Note: the PDK is modified. The flow below ran on IHP SG13G2 with a modified .lib file, in which the cells' delays, pin capacitances and power were randomly rescaled. The results are therefore not those of the original IHP SG13G2. The other PDK files (.lef, .gds, wire RC) are unchanged.

File: src/rtl/noc_flit_pkg.sv
// Flit type encoding shared by the NoC packetizer and depacketizer.
package noc_flit_pkg;

  localparam int unsigned FlitTypeW = 2;

  typedef enum logic [FlitTypeW-1:0] {
    FlitBody = 2'b00,
    FlitHead = 2'b01,
    FlitTail = 2'b10
  } flit_type_e;

endpackage

File: src/rtl/flit_packetizer.sv
// Turns a parallel packet (LEN payload words plus a destination id) into a
// HEAD, BODY..., TAIL flit stream with valid/ready flow control.
module flit_packetizer
  import noc_flit_pkg::*;
#(
  parameter int unsigned DW  = 16,
  parameter int unsigned LEN = 4,
  parameter int unsigned AW  = 4
) (
  input  logic                      clk,
  input  logic                      rstn,
  input  logic [DW*LEN-1:0]         pkt_din,
  input  logic [AW-1:0]             pkt_dst,
  input  logic                      pkt_valid_i,
  output logic                      pkt_ready_o,
  output logic [DW+FlitTypeW-1:0]   flit_dout,
  output logic                      flit_valid_o,
  input  logic                      flit_ready_i
);

  localparam int unsigned CntW  = $clog2(LEN + 1);
  localparam int unsigned FlitW = DW + FlitTypeW;
  localparam logic [CntW-1:0] LastIdx = CntW'(LEN - 1);

  typedef enum logic {StIdle, StSend} state_e;

  state_e             state_q;
  logic [CntW-1:0]    cnt_q;
  logic [DW*LEN-1:0]  pay_q;
  logic [FlitW-1:0]   dout_q;
  logic               valid_q;

  logic [DW-1:0]      head_data;
  logic [DW-1:0]      next_word;
  flit_type_e         next_type;
  logic               is_tail;

  assign head_data = DW'(pkt_dst);
  // cnt_q indexes the payload word that the next flit transfer will load.
  assign next_word = pay_q[int'(cnt_q)*DW +: DW];
  assign next_type = (cnt_q == LastIdx) ? FlitTail : FlitBody;
  assign is_tail   = (dout_q[FlitW-1 -: FlitTypeW] == FlitTail);

  always_ff @(posedge clk or negedge rstn) begin
    if (!rstn) begin
      state_q <= StIdle;
      cnt_q   <= '0;
      pay_q   <= '0;
      dout_q  <= '0;
      valid_q <= 1'b0;
    end else begin
      case (state_q)
        StIdle: begin
          if (pkt_valid_i) begin
            pay_q   <= pkt_din;
            dout_q  <= {FlitHead, head_data};
            valid_q <= 1'b1;
            cnt_q   <= '0;
            state_q <= StSend;
          end
        end
        StSend: begin
          if (valid_q && flit_ready_i) begin
            if (is_tail) begin
              valid_q <= 1'b0;
              state_q <= StIdle;
            end else begin
              dout_q <= {next_type, next_word};
              cnt_q  <= cnt_q + 1'b1;
            end
          end
        end
        default: state_q <= StIdle;
      endcase
    end
  end

  assign pkt_ready_o  = (state_q == StIdle);
  assign flit_dout    = dout_q;
  assign flit_valid_o = valid_q;

endmodule
File: config.mk
export PLATFORM = ihp-sg13g2
export DESIGN_NAME = flit_packetizer
export DESIGN_NICKNAME = d
export VERILOG_FILES = /design/src/rtl/noc_flit_pkg.sv /design/src/rtl/flit_packetizer.sv
export SDC_FILE = /design/constraint.sdc
export NUM_CORES = 1
export LEC_CHECK = 0
export BUFFER_PORTS_ARGS = -buffer_cell sg13g2_buf_4
export CORE_MARGIN = 24
export CORE_UTILIZATION = 50
export CTS_CLUSTER_DIAMETER = 100
export DETAILED_ROUTE_END_ITERATION = 10
export GPL_TIMING_DRIVEN = 0
export HOLD_SLACK_MARGIN = 0.06
export LIB_FILES = /design/modified/sg13g2_stdcell_typ_1p20V_25C.lib
export PLACE_DENSITY = 0.76
export SYNTH_ARGS = -nofsm -noshare
export SYNTH_HDL_FRONTEND = slang
export SYNTH_SLANG_ARGS = --single-unit
File: constraint.sdc
create_clock -name clk -period 1.8 [get_ports clk]
set_input_delay 0.09 -clock clk [delete_from_list [all_inputs] [get_ports clk]]
set_output_delay 0.09 -clock clk [all_outputs]
set_load 0.01 [all_outputs]
File: ihp-sg13g2_excerpts/config.mk
# Excerpt of ihp-sg13g2/config.mk
# A value set with ?= is a default, which the design's own settings replace.
export DONT_USE_CELLS += \
sg13g2_lgcp_1 \
sg13g2_sighold \
sg13g2_slgcp_1 \
sg13g2_dfrbp_2
export IO_PLACER_V ?= Metal2
export IO_PLACER_H ?= Metal3
export CORE_MARGIN ?= 17.5
export PLACE_DENSITY ?= 0.65
export MIN_ROUTING_LAYER    ?= Metal2
export MAX_ROUTING_LAYER    ?= Metal5
File: ihp-sg13g2_excerpts/tech.lef
# Excerpt of ihp-sg13g2/lef/sg13g2_tech.lef
LAYER Metal1
  TYPE ROUTING ;
  DIRECTION HORIZONTAL ;
  PITCH 0.42 ;
  WIDTH 0.16 ;
END Metal1
LAYER Metal2
  TYPE ROUTING ;
  DIRECTION VERTICAL ;
  PITCH 0.48 ;
  WIDTH 0.20 ;
END Metal2
LAYER Metal3
  TYPE ROUTING ;
  DIRECTION HORIZONTAL ;
  PITCH 0.42 ;
  WIDTH 0.20 ;
END Metal3
LAYER Metal4
  TYPE ROUTING ;
  DIRECTION VERTICAL ;
  PITCH 0.48 ;
  WIDTH 0.20 ;
END Metal4
LAYER Metal5
  TYPE ROUTING ;
  DIRECTION HORIZONTAL ;
  PITCH 0.42 ;
  WIDTH 0.20 ;
END Metal5
# Excerpt of ihp-sg13g2/lef/sg13g2_stdcell.lef
SITE CoreSite
  CLASS CORE ;
  SIZE 0.48 BY 3.78 ;
END CoreSite
File: ihp-sg13g2_excerpts/setRC.tcl
# Excerpt of ihp-sg13g2/setRC.tcl
# Resistance in kohm and capacitance in pF, per um of wire. Final timing uses extracted values instead.
set_layer_rc -layer Metal2 -resistance 2.53519E-03 -capacitance 1.69121E-04
set_layer_rc -layer Metal3 -resistance 1.54329E-03 -capacitance 1.82832E-04
set_layer_rc -layer Metal4 -resistance 6.31424E-04 -capacitance 1.66454E-04
set_layer_rc -layer Metal5 -resistance 6.84051E-04 -capacitance 8.57431E-05
set_wire_rc -signal -resistance 2.07259E-03 -capacitance 1.73072E-04
set_wire_rc -clock -resistance 2.48603E-03 -capacitance 1.44812E-04
File: ihp-sg13g2_excerpts/modified/cells.lib
/* modified .lib (not the original values) */
/* An excerpt, not the whole library; the values are the modified ones that the flow read. Cells:
   for some kinds of gate, the type with the most total area after synthesis (run 1). Some cells of
   the worst setup path after layout (run 1) are included. Some of that path's arcs have their delay
   table, with only the index points near the path's slews and loads. Of an arc's conditions, only
   those that set its delay on the path are kept. The other tables are samples, cut to their first
   index points. Other cells, attributes and tables are omitted. */
/* /design/modified/sg13g2_stdcell_typ_1p20V_25C.lib (modified) */
library (sg13g2_stdcell_typ_1p20V_25C) {
  delay_model : table_lookup;
  capacitive_load_unit (1,pf);
  leakage_power_unit : "1pW";
  time_unit : "1ns";
  voltage_unit : "1V";
  nom_voltage : 1.2;
  power_lut_template (POWER_7x7ds1) {
    variable_1 : input_transition_time;
    variable_2 : total_output_net_capacitance;
  }
  lu_table_template (TIMING_DELAY_7x7ds1) {
    variable_1 : input_net_transition;
    variable_2 : total_output_net_capacitance;
  }
  power_lut_template (passive_POWER_7x1ds1) {
    variable_1 : input_transition_time;
  }
  cell (sg13g2_a21oi_2) {
    area : 14.5152;
    cell_leakage_power : 235.814;
    pin (Y) {
      direction : "output";
      function : "!((A1*A2)+B1)";
      timing () {
        related_pin : "A1";
        timing_sense : negative_unate;
        timing_type : combinational;
        cell_rise (TIMING_DELAY_7x7ds1) {
          index_1 ("0.0186, 0.0966, 0.174");
          index_2 ("0.001, 0.0468");
          values ( \
            "0.0345783, 0.144601", \
            "0.0545113, 0.170823", \
            "0.0649941, 0.192797" \
          );
        }
      }
    }
    pin (A1) {
      direction : "input";
      capacitance : 0.00691752;
    }
    pin (A2) {
      direction : "input";
      capacitance : 0.00723553;
    }
    pin (B1) {
      direction : "input";
      capacitance : 0.00671173;
    }
  }
  cell (sg13g2_buf_2) {
    area : 9.072;
    cell_leakage_power : 225.116;
    pin (X) {
      direction : "output";
      function : "A";
    }
    pin (A) {
      direction : "input";
      capacitance : 0.00285499;
    }
  }
  cell (sg13g2_buf_8) {
    area : 23.5872;
    pin (X) {
      direction : "output";
      function : "A";
      timing () {
        related_pin : "A";
        timing_sense : positive_unate;
        timing_type : combinational;
        cell_rise (TIMING_DELAY_7x7ds1) {
          index_1 ("0.0186, 0.0966, 0.174, 0.3294, 0.6408");
          index_2 ("0.001, 0.1872");
          values ( \
            "0.0463724, 0.10683", \
            "0.0777532, 0.139187", \
            "0.0981691, 0.161232", \
            "0.127691, 0.194458", \
            "0.168394, 0.243093" \
          );
        }
      }
    }
    pin (A) {
      direction : "input";
      capacitance : 0.0093367;
    }
  }
  cell (sg13g2_dfrbpq_1) {
    area : 48.9888;
    cell_leakage_power : 525.831;
    pin (Q) {
      direction : "output";
      function : "IQ";
      timing () {
        related_pin : "CLK";
        timing_sense : non_unate;
        timing_type : rising_edge;
        cell_rise (TIMING_DELAY_7x7ds1) {
          index_1 ("0.0186, 0.0966");
          index_2 ("0.001, 0.0234, 0.039");
          values ( \
            "0.103166, 0.146227, 0.174816", \
            "0.127963, 0.171403, 0.200068" \
          );
        }
      }
    }
    pin (CLK) {
      direction : "input";
      capacitance : 0.00415452;
      internal_power () {
        rise_power (passive_POWER_7x1ds1) {
          index_1 ("0.0186, 0.0966, 0.174");
          values ( \
            "0.0104945, 0.0101275, 0.0101526" \
          );
        }
      }
    }
    pin (D) {
      direction : "input";
      capacitance : 0.00212943;
    }
    pin (RESET_B) {
      direction : "input";
      capacitance : 0.00762999;
    }
    ff (IQ,IQN) {
      clear : "RESET_B'";
      clocked_on : "CLK";
      next_state : "D";
    }
  }
  cell (sg13g2_inv_1) {
    area : 5.4432;
    cell_leakage_power : 65.5233;
    pin (Y) {
      direction : "output";
      function : "!(A)";
      timing () {
        related_pin : "A";
        timing_sense : negative_unate;
        timing_type : combinational;
        cell_rise (TIMING_DELAY_7x7ds1) {
          index_1 ("0.0186, 0.0966");
          index_2 ("0.001, 0.0234");
          values ( \
            "0.0148066, 0.0611258", \
            "0.02868, 0.0917129" \
          );
        }
      }
    }
    pin (A) {
      direction : "input";
      capacitance : 0.00326889;
    }
  }
  cell (sg13g2_mux2_1) {
    area : 18.144;
    cell_leakage_power : 307.924;
    pin (X) {
      direction : "output";
      function : "(!S*A0)+(S*A1)";
      internal_power () {
        related_pin : "S";
        rise_power (POWER_7x7ds1) {
          index_1 ("0.0186, 0.0966, 0.174");
          index_2 ("0.001, 0.0234, 0.039");
          values ( \
            "0.0121629, 0.0126729, 0.0127097", \
            "0.0120405, 0.0125246, 0.0126029", \
            "0.0119987, 0.0123879, 0.0124705" \
          );
        }
      }
    }
    pin (A0) {
      direction : "input";
      capacitance : 0.00358691;
    }
    pin (A1) {
      direction : "input";
      capacitance : 0.00372115;
    }
    pin (S) {
      direction : "input";
      capacitance : 0.0065149;
    }
  }
  cell (sg13g2_mux4_1) {
    area : 38.1024;
    pin (X) {
      direction : "output";
      function : "(A0*(!S0*!S1))+(A1*(S0*!S1))+(A2*(!S0*S1))+(A3*(S0*S1))";
      timing () {
        related_pin : "S0";
        timing_sense : negative_unate;
        timing_type : combinational;
        when : "(A2 * !A3 * S1)";
        cell_fall (TIMING_DELAY_7x7ds1) {
          index_1 ("0.3294, 0.6408, 1.263");
          index_2 ("0.001, 0.0234, 0.039");
          values ( \
            "0.172172, 0.218876, 0.241921", \
            "0.204374, 0.251233, 0.274203", \
            "0.251133, 0.298304, 0.321476" \
          );
        }
      }
    }
    pin (A0) {
      direction : "input";
      capacitance : 0.0035893;
    }
    pin (A1) {
      direction : "input";
      capacitance : 0.00356006;
    }
    pin (A2) {
      direction : "input";
      capacitance : 0.00358755;
    }
    pin (A3) {
      direction : "input";
      capacitance : 0.00366722;
    }
    pin (S0) {
      direction : "input";
      capacitance : 0.0106409;
    }
    pin (S1) {
      direction : "input";
      capacitance : 0.00647328;
    }
  }
  cell (sg13g2_nand2_1) {
    area : 7.2576;
    cell_leakage_power : 77.9958;
    pin (Y) {
      direction : "output";
      function : "!(A*B)";
      timing () {
        related_pin : "B";
        timing_sense : negative_unate;
        timing_type : combinational;
        cell_rise (TIMING_DELAY_7x7ds1) {
          index_1 ("0.0186, 0.0966");
          index_2 ("0.001, 0.0234");
          values ( \
            "0.0158875, 0.0541422", \
            "0.031342, 0.0800838" \
          );
        }
      }
      internal_power () {
        related_pin : "B";
        rise_power (POWER_7x7ds1) {
          index_1 ("0.0186, 0.0966, 0.174");
          index_2 ("0.001, 0.0234");
          values ( \
            "0.00174552, 0.00187754", \
            "0.00160901, 0.00175573", \
            "0.00171311, 0.00170054" \
          );
        }
      }
    }
    pin (A) {
      direction : "input";
      capacitance : 0.00308795;
    }
    pin (B) {
      direction : "input";
      capacitance : 0.00318659;
    }
  }
  cell (sg13g2_nor4_2) {
    area : 21.7728;
    cell_leakage_power : 225.475;
    pin (Y) {
      direction : "output";
      function : "!(A+B+C+D)";
      timing () {
        related_pin : "A";
        timing_sense : negative_unate;
        timing_type : combinational;
        cell_rise (TIMING_DELAY_7x7ds1) {
          index_1 ("0.0186, 0.0966, 0.174");
          index_2 ("0.001, 0.0468, 0.078");
          values ( \
            "0.0689465, 0.239391, 0.353706", \
            "0.0847292, 0.255514, 0.37024", \
            "0.0950547, 0.267625, 0.382482" \
          );
        }
      }
    }
    pin (A) {
      direction : "input";
      capacitance : 0.00754413;
    }
    pin (B) {
      direction : "input";
      capacitance : 0.00748948;
    }
    pin (C) {
      direction : "input";
      capacitance : 0.0074304;
    }
    pin (D) {
      direction : "input";
      capacitance : 0.0072495;
    }
  }
  cell (sg13g2_o21ai_1) {
    area : 9.072;
    cell_leakage_power : 93.7136;
    pin (Y) {
      direction : "output";
      function : "!((A1+A2)*B1)";
      timing () {
        related_pin : "B1";
        timing_sense : negative_unate;
        timing_type : combinational;
        when : "(!A1 * A2)";
        cell_fall (TIMING_DELAY_7x7ds1) {
          index_1 ("0.0186, 0.0966");
          index_2 ("0.001, 0.0234, 0.039");
          values ( \
            "0.0192355, 0.0790152, 0.119502", \
            "0.0323308, 0.10389, 0.144986" \
          );
        }
      }
    }
    pin (A1) {
      direction : "input";
      capacitance : 0.00421444;
    }
    pin (A2) {
      direction : "input";
      capacitance : 0.00417575;
    }
    pin (B1) {
      direction : "input";
      capacitance : 0.00401204;
    }
  }
  cell (sg13g2_or3_1) {
    area : 12.7008;
    cell_leakage_power : 195.077;
    pin (X) {
      direction : "output";
      function : "(A+B+C)";
      timing () {
        related_pin : "A";
        timing_sense : positive_unate;
        timing_type : combinational;
        cell_rise (TIMING_DELAY_7x7ds1) {
          index_1 ("0.0186, 0.0966");
          index_2 ("0.001, 0.0234");
          values ( \
            "0.0626197, 0.128231", \
            "0.102279, 0.168273" \
          );
        }
      }
    }
    pin (A) {
      direction : "input";
      capacitance : 0.00350221;
    }
    pin (B) {
      direction : "input";
      capacitance : 0.0034123;
    }
    pin (C) {
      direction : "input";
      capacitance : 0.00324416;
    }
  }
  cell (sg13g2_xnor2_1) {
    area : 14.5152;
    cell_leakage_power : 153.866;
    pin (Y) {
      direction : "output";
      function : "!(A^B)";
      timing () {
        related_pin : "A";
        timing_sense : non_unate;
        timing_type : combinational;
        cell_rise (TIMING_DELAY_7x7ds1) {
          index_1 ("0.0186, 0.0966");
          index_2 ("0.001, 0.0234, 0.039");
          values ( \
            "0.0407971, 0.139811, 0.20726", \
            "0.0614534, 0.163937, 0.231659" \
          );
        }
      }
    }
    pin (A) {
      direction : "input";
      capacitance : 0.00601532;
    }
    pin (B) {
      direction : "input";
      capacitance : 0.00544449;
    }
  }
}
Results with the modified .lib:
# [Cells and area after synthesis (run 1), for the excerpt's cell types]
[synth_cells_by_type] cell_type="dfrbpq_1" n=87 area_um2=4262.0
[synth_cells_by_type] cell_type="mux2_1" n=64 area_um2=1161.2
[synth_cells_by_type] cell_type="mux4_1" n=16 area_um2=609.6
[synth_cells_by_type] cell_type="nand2_1" n=25 area_um2=181.4
[synth_cells_by_type] cell_type="o21ai_1" n=17 area_um2=154.2
[synth_cells_by_type] cell_type="buf_2" n=9 area_um2=81.6
[synth_cells_by_type] cell_type="inv_1" n=14 area_um2=76.2
[synth_cells_by_type] cell_type="buf_8" n=3 area_um2=70.8
[synth_cells_by_type] cell_type="nor4_2" n=1 area_um2=21.8
[synth_cells_by_type] cell_type="a21oi_2" n=1 area_um2=14.5
[synth_cells_by_type] cell_type="xnor2_1" n=1 area_um2=14.5
[synth_cells_by_type] cell_type="or3_1" n=1 area_um2=12.7
[synth_cells_by_type] cell_type="other types (11)" n=23 area_um2=237.7
[synth_cells_by_type] cell_type="total" n=262 area_um2=6898.3

# [Slew, load and delay along the final worst setup path (run 1)]
# Extracted parasitics: loads include the wires, and delays are computed at the effective capacitance, not at the whole load.
[layout_launch] path_type="register to register" launch_clock_arrival_ns=0.2824
[layout_path_arcs] cell_type="dfrbpq_1" pins="CLK -> Q" edges="rise -> rise" wire_delay_in_ns=0.0000 input_slew_ns=0.0308 fanout=1 load_cap_pF=0.0104 arc_delay_ns=0.1252 out_arrival_ns=0.4076
[layout_path_arcs] cell_type="buf_8" pins="A -> X" edges="rise -> rise" wire_delay_in_ns=0.0001 input_slew_ns=0.0341 fanout=2 load_cap_pF=0.0190 arc_delay_ns=0.0584 out_arrival_ns=0.4660
[layout_path_arcs] cell_type="buf_1" pins="A -> X" edges="rise -> rise" wire_delay_in_ns=0.0002 input_slew_ns=0.0194 fanout=8 load_cap_pF=0.1058 arc_delay_ns=0.2849 out_arrival_ns=0.7512
[layout_path_arcs] cell_type="buf_8" pins="A -> X" edges="rise -> rise" wire_delay_in_ns=0.0017 input_slew_ns=0.3589 fanout=3 load_cap_pF=0.0376 arc_delay_ns=0.1447 out_arrival_ns=0.8975
[layout_path_arcs] cell_type="buf_1" pins="A -> X" edges="rise -> rise" wire_delay_in_ns=0.0005 input_slew_ns=0.0379 fanout=8 load_cap_pF=0.1313 arc_delay_ns=0.3495 out_arrival_ns=1.2475
[layout_path_arcs] cell_type="mux4_1" pins="S0 -> X" edges="rise -> fall" wire_delay_in_ns=0.0019 input_slew_ns=0.4438 fanout=1 load_cap_pF=0.0072 arc_delay_ns=0.1969 out_arrival_ns=1.4463
[layout_path_arcs] cell_type="nand2_1" pins="B -> Y" edges="fall -> rise" wire_delay_in_ns=0.0001 input_slew_ns=0.0336 fanout=1 load_cap_pF=0.0050 arc_delay_ns=0.0260 out_arrival_ns=1.4724
[layout_path_arcs] cell_type="o21ai_1" pins="B1 -> Y" edges="rise -> fall" wire_delay_in_ns=0.0000 input_slew_ns=0.0311 fanout=1 load_cap_pF=0.0060 arc_delay_ns=0.0351 out_arrival_ns=1.5076
[layout_path_end] t_arrival_ns=1.5076 required_ns=2.0024 path_slack_ns=0.4948

Results with the modified .lib:
==> qor.yml, run 1 <==
outcome: "finished with violations"
failed_checks: "max-fanout violations"
hold_class: "reg -> reg"
required_ns: 2.00
clk_pin_slew_ns: 0.03
cts-root-buf: "buf_4"
dpl_worst_slack_ns: 0.508
avgSynthCellArea_um2: 26.3
grt_setup_unrepaired: "false"
die_w_um: 165
fin_ws_ns: 0.495
slew-limit-headroom: 0.823
io_pins: 92
dp.cells: 382
io_buffers: 91
antenna_cells: 0
die-area_um2: 27400
tap_cells: 0
syn_to_final_growth_pct: 47.8
hold_violations: 0
postRouteAntennaNets: 0
routed_wl_um: 14900
p_leak_nw: 307
fanout_violations: 1
crit_path_start_kind: "flop"
reg2reg_slack_ns: 0.49
max_freq_ghz: 0.766
yosysUniqueCellTypes: 23
worstHoldEndpoint: "flit_dout[5]"
finalCriticalPeriod_ns: 1.31
clk_latency_ns: 0.28
power_density_nw_per_um2: 848
drtIter0Drc: 105
cts_sinks: 87
worstHoldPathCells: 2
initial_core_util: 0.519
track_usage: 0.0777
nets: 549
cp_max_fo: 8
dieHeight_um: 165
muxShareOfSynthArea: 0.257
yosysSeqAreaShare: 0.618
worst_setup_path_end_kind: "flop"
place_hpwl_um: 10700
yosysWarnings: 1
crit-reg2reg-launch: "cnt_q[0]"
netlist.area_leader.share: 0.618
syn-cell-area_um2: 6900
viasPerCell: 5.60
drc: 0
cp.arrival_ns: 1.51
overflow: 0
grt_start_max_net_pins: 17
layout-drive-gt1-share: 0.285
slew_viol_final: 0
rows: 30
cap_violations: 0
finClkSkew_ns: 0.00476
worstMarginPinSlew_ns: 0.444
worstRegToRegCells: 7
synth_xor_area_frac: 0.00210
htreeDepth: 4
min_from: "flit_dout[5]"
synth_comb_area_leader: "multiplexers"
tns_ns: 0
antenna_found_initial: 0
r2r-end: "flit_dout[13]"
synth_nets: 334
cts_max_path_buffers: 2
path_class: "reg -> reg"
core-area_um2: 13300
ir_drop_uv: 10600
ys_seq_elements: 87
synth_cells: 262
synth-compound-area-share: 0.0263
wl_per_cell_um: 30.8
grt_pass1_wl_um: 22800
final-setup-viol-count: 0
stdcell_count: 484
grt_pass1_vias: 3091
cts_tree: "done"
finalCritPeriodShare: 0.725
postCtsSetupRepairBufs: 0
drt-pass1-iter-count: 4
numCtsBuffers: 17
synth_area_leader_cell: "dfrbpq_1"
vias: 2709
gp_congestion: 0.504
ys_top_cells_by_area: "dfrbpq_1 (62%), mux2_1 (17%), mux4_1 (8.8%), nand2_1 (2.6%), o21ai_1 (2.2%)"
synth-simple-area-share: 0.0565
## per-layer routing
| metal | routed length, um | GRT usage | share of wire | vias up |
|---|---|---|---|---|
| Metal1 | - | - | - | 1452 |
| Metal2 | 8450 | 0.202 | 0.57 | 1223 |
| Metal3 | 6240 | 0.118 | 0.42 | 34 |
| Metal4 | 197 | 0.000841 | 0.013 | 0 |
| Metal5 | 0 | 0 | 0 | - |
## area by class of cell
cell class	instances	area, um2
timing repair buffer	196	2770
buffer	15	196
inverter	15	83.5
clock buffer	26	523
sequential	87	4260
fill	462	3090
multi-input combinational	145	2360
## worst max-delay path by stage
| stage | startpoint | endpoint | cells after the start |
|---|---|---|---|
| 5_1_grt | cnt_q[0] | flit_dout[14] | 7 |
| 3_3_place_gp | rstn | pay_q[9] | 1 |
| 4_1_cts | cnt_q[0] | flit_dout[14] | 7 |
| 2_1_floorplan | flit_dout[16] | cnt_q[2] | 5 |
| 6_report | cnt_q[0] | flit_dout[13] | 7 |
| 3_5_place_dp | cnt_q[0] | flit_dout[14] | 7 |
## logic make-up after synthesis
family | Yosys count
buffers and inverters | 30
XOR/XNOR | 1
multiplexers | 80
flip-flops | 87
AND/OR/NAND/NOR | 45
AO/OA/AOI/OAI | 19
## synthesized netlist by cell type
| master | number |
|---|---|
| nor2_1 | 1 |
| or3_1 | 1 |
| nand2b_2 | 1 |
| xnor2_1 | 1 |
| mux4_1 | 16 |
| a21oi_2 | 1 |
| buf_4 | 3 |
| inv_1 | 14 |
| nand4_1 | 1 |
| nor2b_1 | 2 |
| nor4_1 | 1 |
| buf_8 | 3 |
| nor4_2 | 1 |
| nand3_1 | 9 |
| mux2_1 | 64 |
| nand2_2 | 2 |
| nand2b_1 | 1 |
| a21o_1 | 1 |
| nand2_1 | 25 |
| inv_2 | 1 |
| dfrbpq_1 | 87 |
| o21ai_1 | 17 |
| buf_2 | 9 |
## placed cells by master, fill, tap and decap left out
cell type	count
or3_1	1
buf_4	104
nor2b_1	2
mux4_1	16
nand4_1	1
dfrbpq_1	87
nor4_1	1
nor4_2	1
inv_2	1
a21o_1	1
a21oi_2	1
nand2_1	25
nor2_1	1
mux2_1	64
o21ai_1	17
dlygate4sd3_1	76
buf_1	29
nand2b_1	1
nand2b_2	1
buf_2	9
buf_8	19
inv_1	14
nand2_2	2
xnor2_1	1
nand3_1	9
## flip-flops by register name, indices dropped and copies added (netlist names)
register / flops
flit_valid_o: 1
cnt_q: 3
state_q: 1
flit_dout: 18
pay_q: 64
## worst max-delay path, stage by stage (launching register included)
cell and delay [ns]:
dfrbpq_1 0.13, buf_8 0.06, buf_1 0.28, buf_8 0.14
buf_1 0.35, mux4_1 0.20, nand2_1 0.03, o21ai_1 0.04
## where the power goes
group | internal (W) | switching, W | total [W]
Combinational | 0.00192 | 0.000934 | 0.00285
Sequential | 0.00373 | 0.000379 | 0.00411
Clock | 0.00107 | 0.000611 | 0.00168
## per-stage QoR
| stage | util | area (um2) | hold slack [ns] | total power, W |
|---|---|---|---|---|
| detailed placement | 0.635 | 8430 | 0.194 | 0.00672 |
| floorplan | - | 6900 | 0.154 | 0.00586 |
| finish | 0.767 | 10200 | 0.198 | 0.00864 |
| global placement | 0.619 | 8220 | 0.192 | 0.00658 |
| CTS | 0.766 | 10200 | 0.0613 | 0.00866 |
| global route | 0.767 | 10200 | 0.205 | 0.00900 |
## what timing repair did
item	CTS	global route
gates resized for setup	0	0
hold endpoints to repair	74	1
hold buffers	75	1
No activity file was read; power rests on OpenSTA's default activity.
==> run 2: changes to the inputs <==
--- a/config.mk
+++ b/config.mk
@@ -7,13 +7,13 @@
 export LEC_CHECK = 0
 export BUFFER_PORTS_ARGS = -buffer_cell sg13g2_buf_4
 export CORE_MARGIN = 24
-export CORE_UTILIZATION = 50
+export CORE_UTILIZATION = 49
 export CTS_CLUSTER_DIAMETER = 100
 export DETAILED_ROUTE_END_ITERATION = 10
 export GPL_TIMING_DRIVEN = 0
 export HOLD_SLACK_MARGIN = 0.06
 export LIB_FILES = /design/modified/sg13g2_stdcell_typ_1p20V_25C.lib
-export PLACE_DENSITY = 0.76
+export PLACE_DENSITY = 0.78
 export SYNTH_ARGS = -nofsm -noshare
 export SYNTH_HDL_FRONTEND = slang
 export SYNTH_SLANG_ARGS = --single-unit
==> constraint.sdc (replaced) <==
create_clock -name clk -period 1.2 [get_ports clk]
set_input_delay 0.06 -clock clk [delete_from_list [all_inputs] [get_ports clk]]
set_output_delay 0.06 -clock clk [all_outputs]
set_load 0.01 [all_outputs]
Results with the modified .lib:
==> run 2 against run 1 <==
Effect of this change: the flow still finishes with violations (max-fanout violations); count of clock-buffer cells in the layout is the same; worst setup slack lost 0.42 ns; sequential cell count is the same; register-to-register slack lost 0.42 ns; non-clock buffer count grew 1; fmax grew 16%; final cell count grew 0.21%; clock skew shrank 0.0013 ns; via count grew 4.7%; critical path type unchanged; highest routed layer is now Metal5.
==> qor.yml, run 2 (same netlist as run 1, synthesis figures left out) <==
outcome: "finished with violations"
failed_checks: "max-fanout violations"
viasPerCell: 5.85
grt_pass1_wl_um: 23900
clk_pin_slew_ns: 0.03
p_switching_w: 0.00293
gp_congestion: 0.527
grt_start_max_net_pins: 17
place_hpwl_um: 11200
reg2reg_slack_ns: 0.07
power.internal_w: 0.0101
die-area_um2: 27800
vias: 2837
seq_power_share: 0.475
wl_per_cell_um: 31.9
antenna_found_initial: 0
cts_max_path_buffers: 2
clk_latency_ns: 0.28
slew_viol_final: 0
ir_drop_uv: 12400
wl_metal3_um: 6270
tap_cells: 0
slew-limit-headroom: 0.859
required_ns: 1.41
core-area_um2: 13400
final_common_cell: "buf_4"
nets: 550
cts_sinks: 87
initial_core_util: 0.513
final_util: 0.759
finalCriticalPeriod_ns: 1.13
combPwrFrac: 0.331
power_density_nw_per_um2: 1270
cp_cell_sequence: "buf_8 -> buf_1 -> mux4_1 -> nand2_1 -> nand3_1 -> dlygate4sd3_1"
startpoint: "cnt_q[0]"
crit_path_start_kind: "flop"
fanout_violations: 1
die_w_um: 167
numCtsBuffers: 17
cp_slowest_stage_delay_ns: 0.32
p_leak_nw: 312
worstPathBufferInverterCount: 3
final-setup-viol-count: 0
max_freq_ghz: 0.886
critical-path-top-delay-family: "buffers and inverters"
stdcell_count: 485
drt-metal2-wl_um: 8780
routed_wl_um: 15500
antenna_cells: 0
htreeDepth: 4
crit_path_end: "flit_dout[3]"
drt-pass1-iter-count: 4
worst-path-stages: 6
hold_violations: 0
io_pins: 92
dieHeight_um: 167
finalCritPeriodShare: 0.941
track_usage: 0.0779
cts-root-buf: "buf_4"
worst_setup_path_end_kind: "flop"
syn_to_final_growth_pct: 47.9
largest_reg_flops: 64
postRouteAntennaNets: 0
layout-drive-gt1-share: 0.287
cap_violations: 0
final_area_um2: 10200
worstMarginPinSlew_ns: 0.353
path_class: "reg -> reg"
grt_setup_unrepaired: "false"
largest-register: "pay_q"
io_buffers: 91
clockPowerShare: 0.194
worstRegToRegCells: 6
drtIter0Drc: 160
rows: 30
cts_tree: "done"
crit-reg2reg-launch: "cnt_q[0]"
place_area_um2: 8440
hold_class: "in -> async"
r2r-end: "flit_dout[3]"
drc: 0
dp.cells: 383
layout_common_cells: "buf_4 (104), dfrbpq_1 (87), dlygate4sd3_1 (76)"
grt_pass1_vias: 3171
wl_metal4_um: 426
cp_max_fo: 8
cp_slowest_cell: "dlygate4sd3_1"
finClkSkew_ns: 0.00347
cp.arrival_ns: 1.34
overflow: 0
power_switching_share: 0.225
==> run 2: cell count changes in the layout (fill, tap and decap cells not counted), sizes merged <==
cell  delta
buf      +1
==> run 2: final cells by class <==
class	instances	area, um2
fillers	480	3240
repair buffers	197	2780
plain buffers	15	196
clock buffers	26	523
multi-input cells	145	2360
inverters	15	83.5
flip-flops and latches	87	4260
==> run 2: power groups by stage <==
stage | clock [W] | sequential (W) | combinational [W]
after floorplan | 0 | 0.00608 | 0.00272
after global placement | 0 | 0.00616 | 0.00371
after global routing | 0.00267 | 0.00631 | 0.00459
final | 0.00253 | 0.00618 | 0.00430
after detailed placement | 0 | 0.00620 | 0.00391
after CTS | 0.00256 | 0.00617 | 0.00429
==> run 2: worst min-delay path by stage <==
stage	endpoint	slack [ns]
finish	pay_q[44]	0.18
global route	pay_q[44]	0.17
CTS	pay_q[44]	0.16
detailed placement	pay_q[15]	0.19
global placement	pay_q[2]	0.19
floorplan	cnt_q[0]	0.12
==> run 2: layer usage <==
layer	track usage	up-vias	part of all wire
Metal5	0	-	0.00032
Metal1	-	1457	-
Metal4	0.00399	2	0.028
Metal2	0.209	1323	0.57
Metal3	0.111	55	0.40
==> run 2: worst min-delay path: cells and delay by family <==
| family | cells | cell delay (ns) |
|---|---|---|
| buffers and inverters | 3 | 0.31 |
==> run 2: repair_timing <==
item	in CTS	in global routing
hold buffers	76	0
setup buffers	0	0
resized for setup	1	0
endpoints found under the hold margin	77	0
setup endpoints to repair	8	0
==> run 2: metrics by stage <==
step / worst slack (ns) / hold WS [ns] / setup TNS (ns) / total power (W)
6_report: 0.0714 / 0.183 / 0 / 0.0130
5_1_grt: 0.00953 / 0.167 / 0 / 0.0136
4_1_cts: 0.0629 / 0.158 / 0 / 0.0130
3_5_place_dp: -0.0962 / 0.190 / -0.725 / 0.0101
3_3_place_gp: 0.369 / 0.189 / 0 / 0.00987
2_1_floorplan: 0.570 / 0.124 / 0 / 0.00880
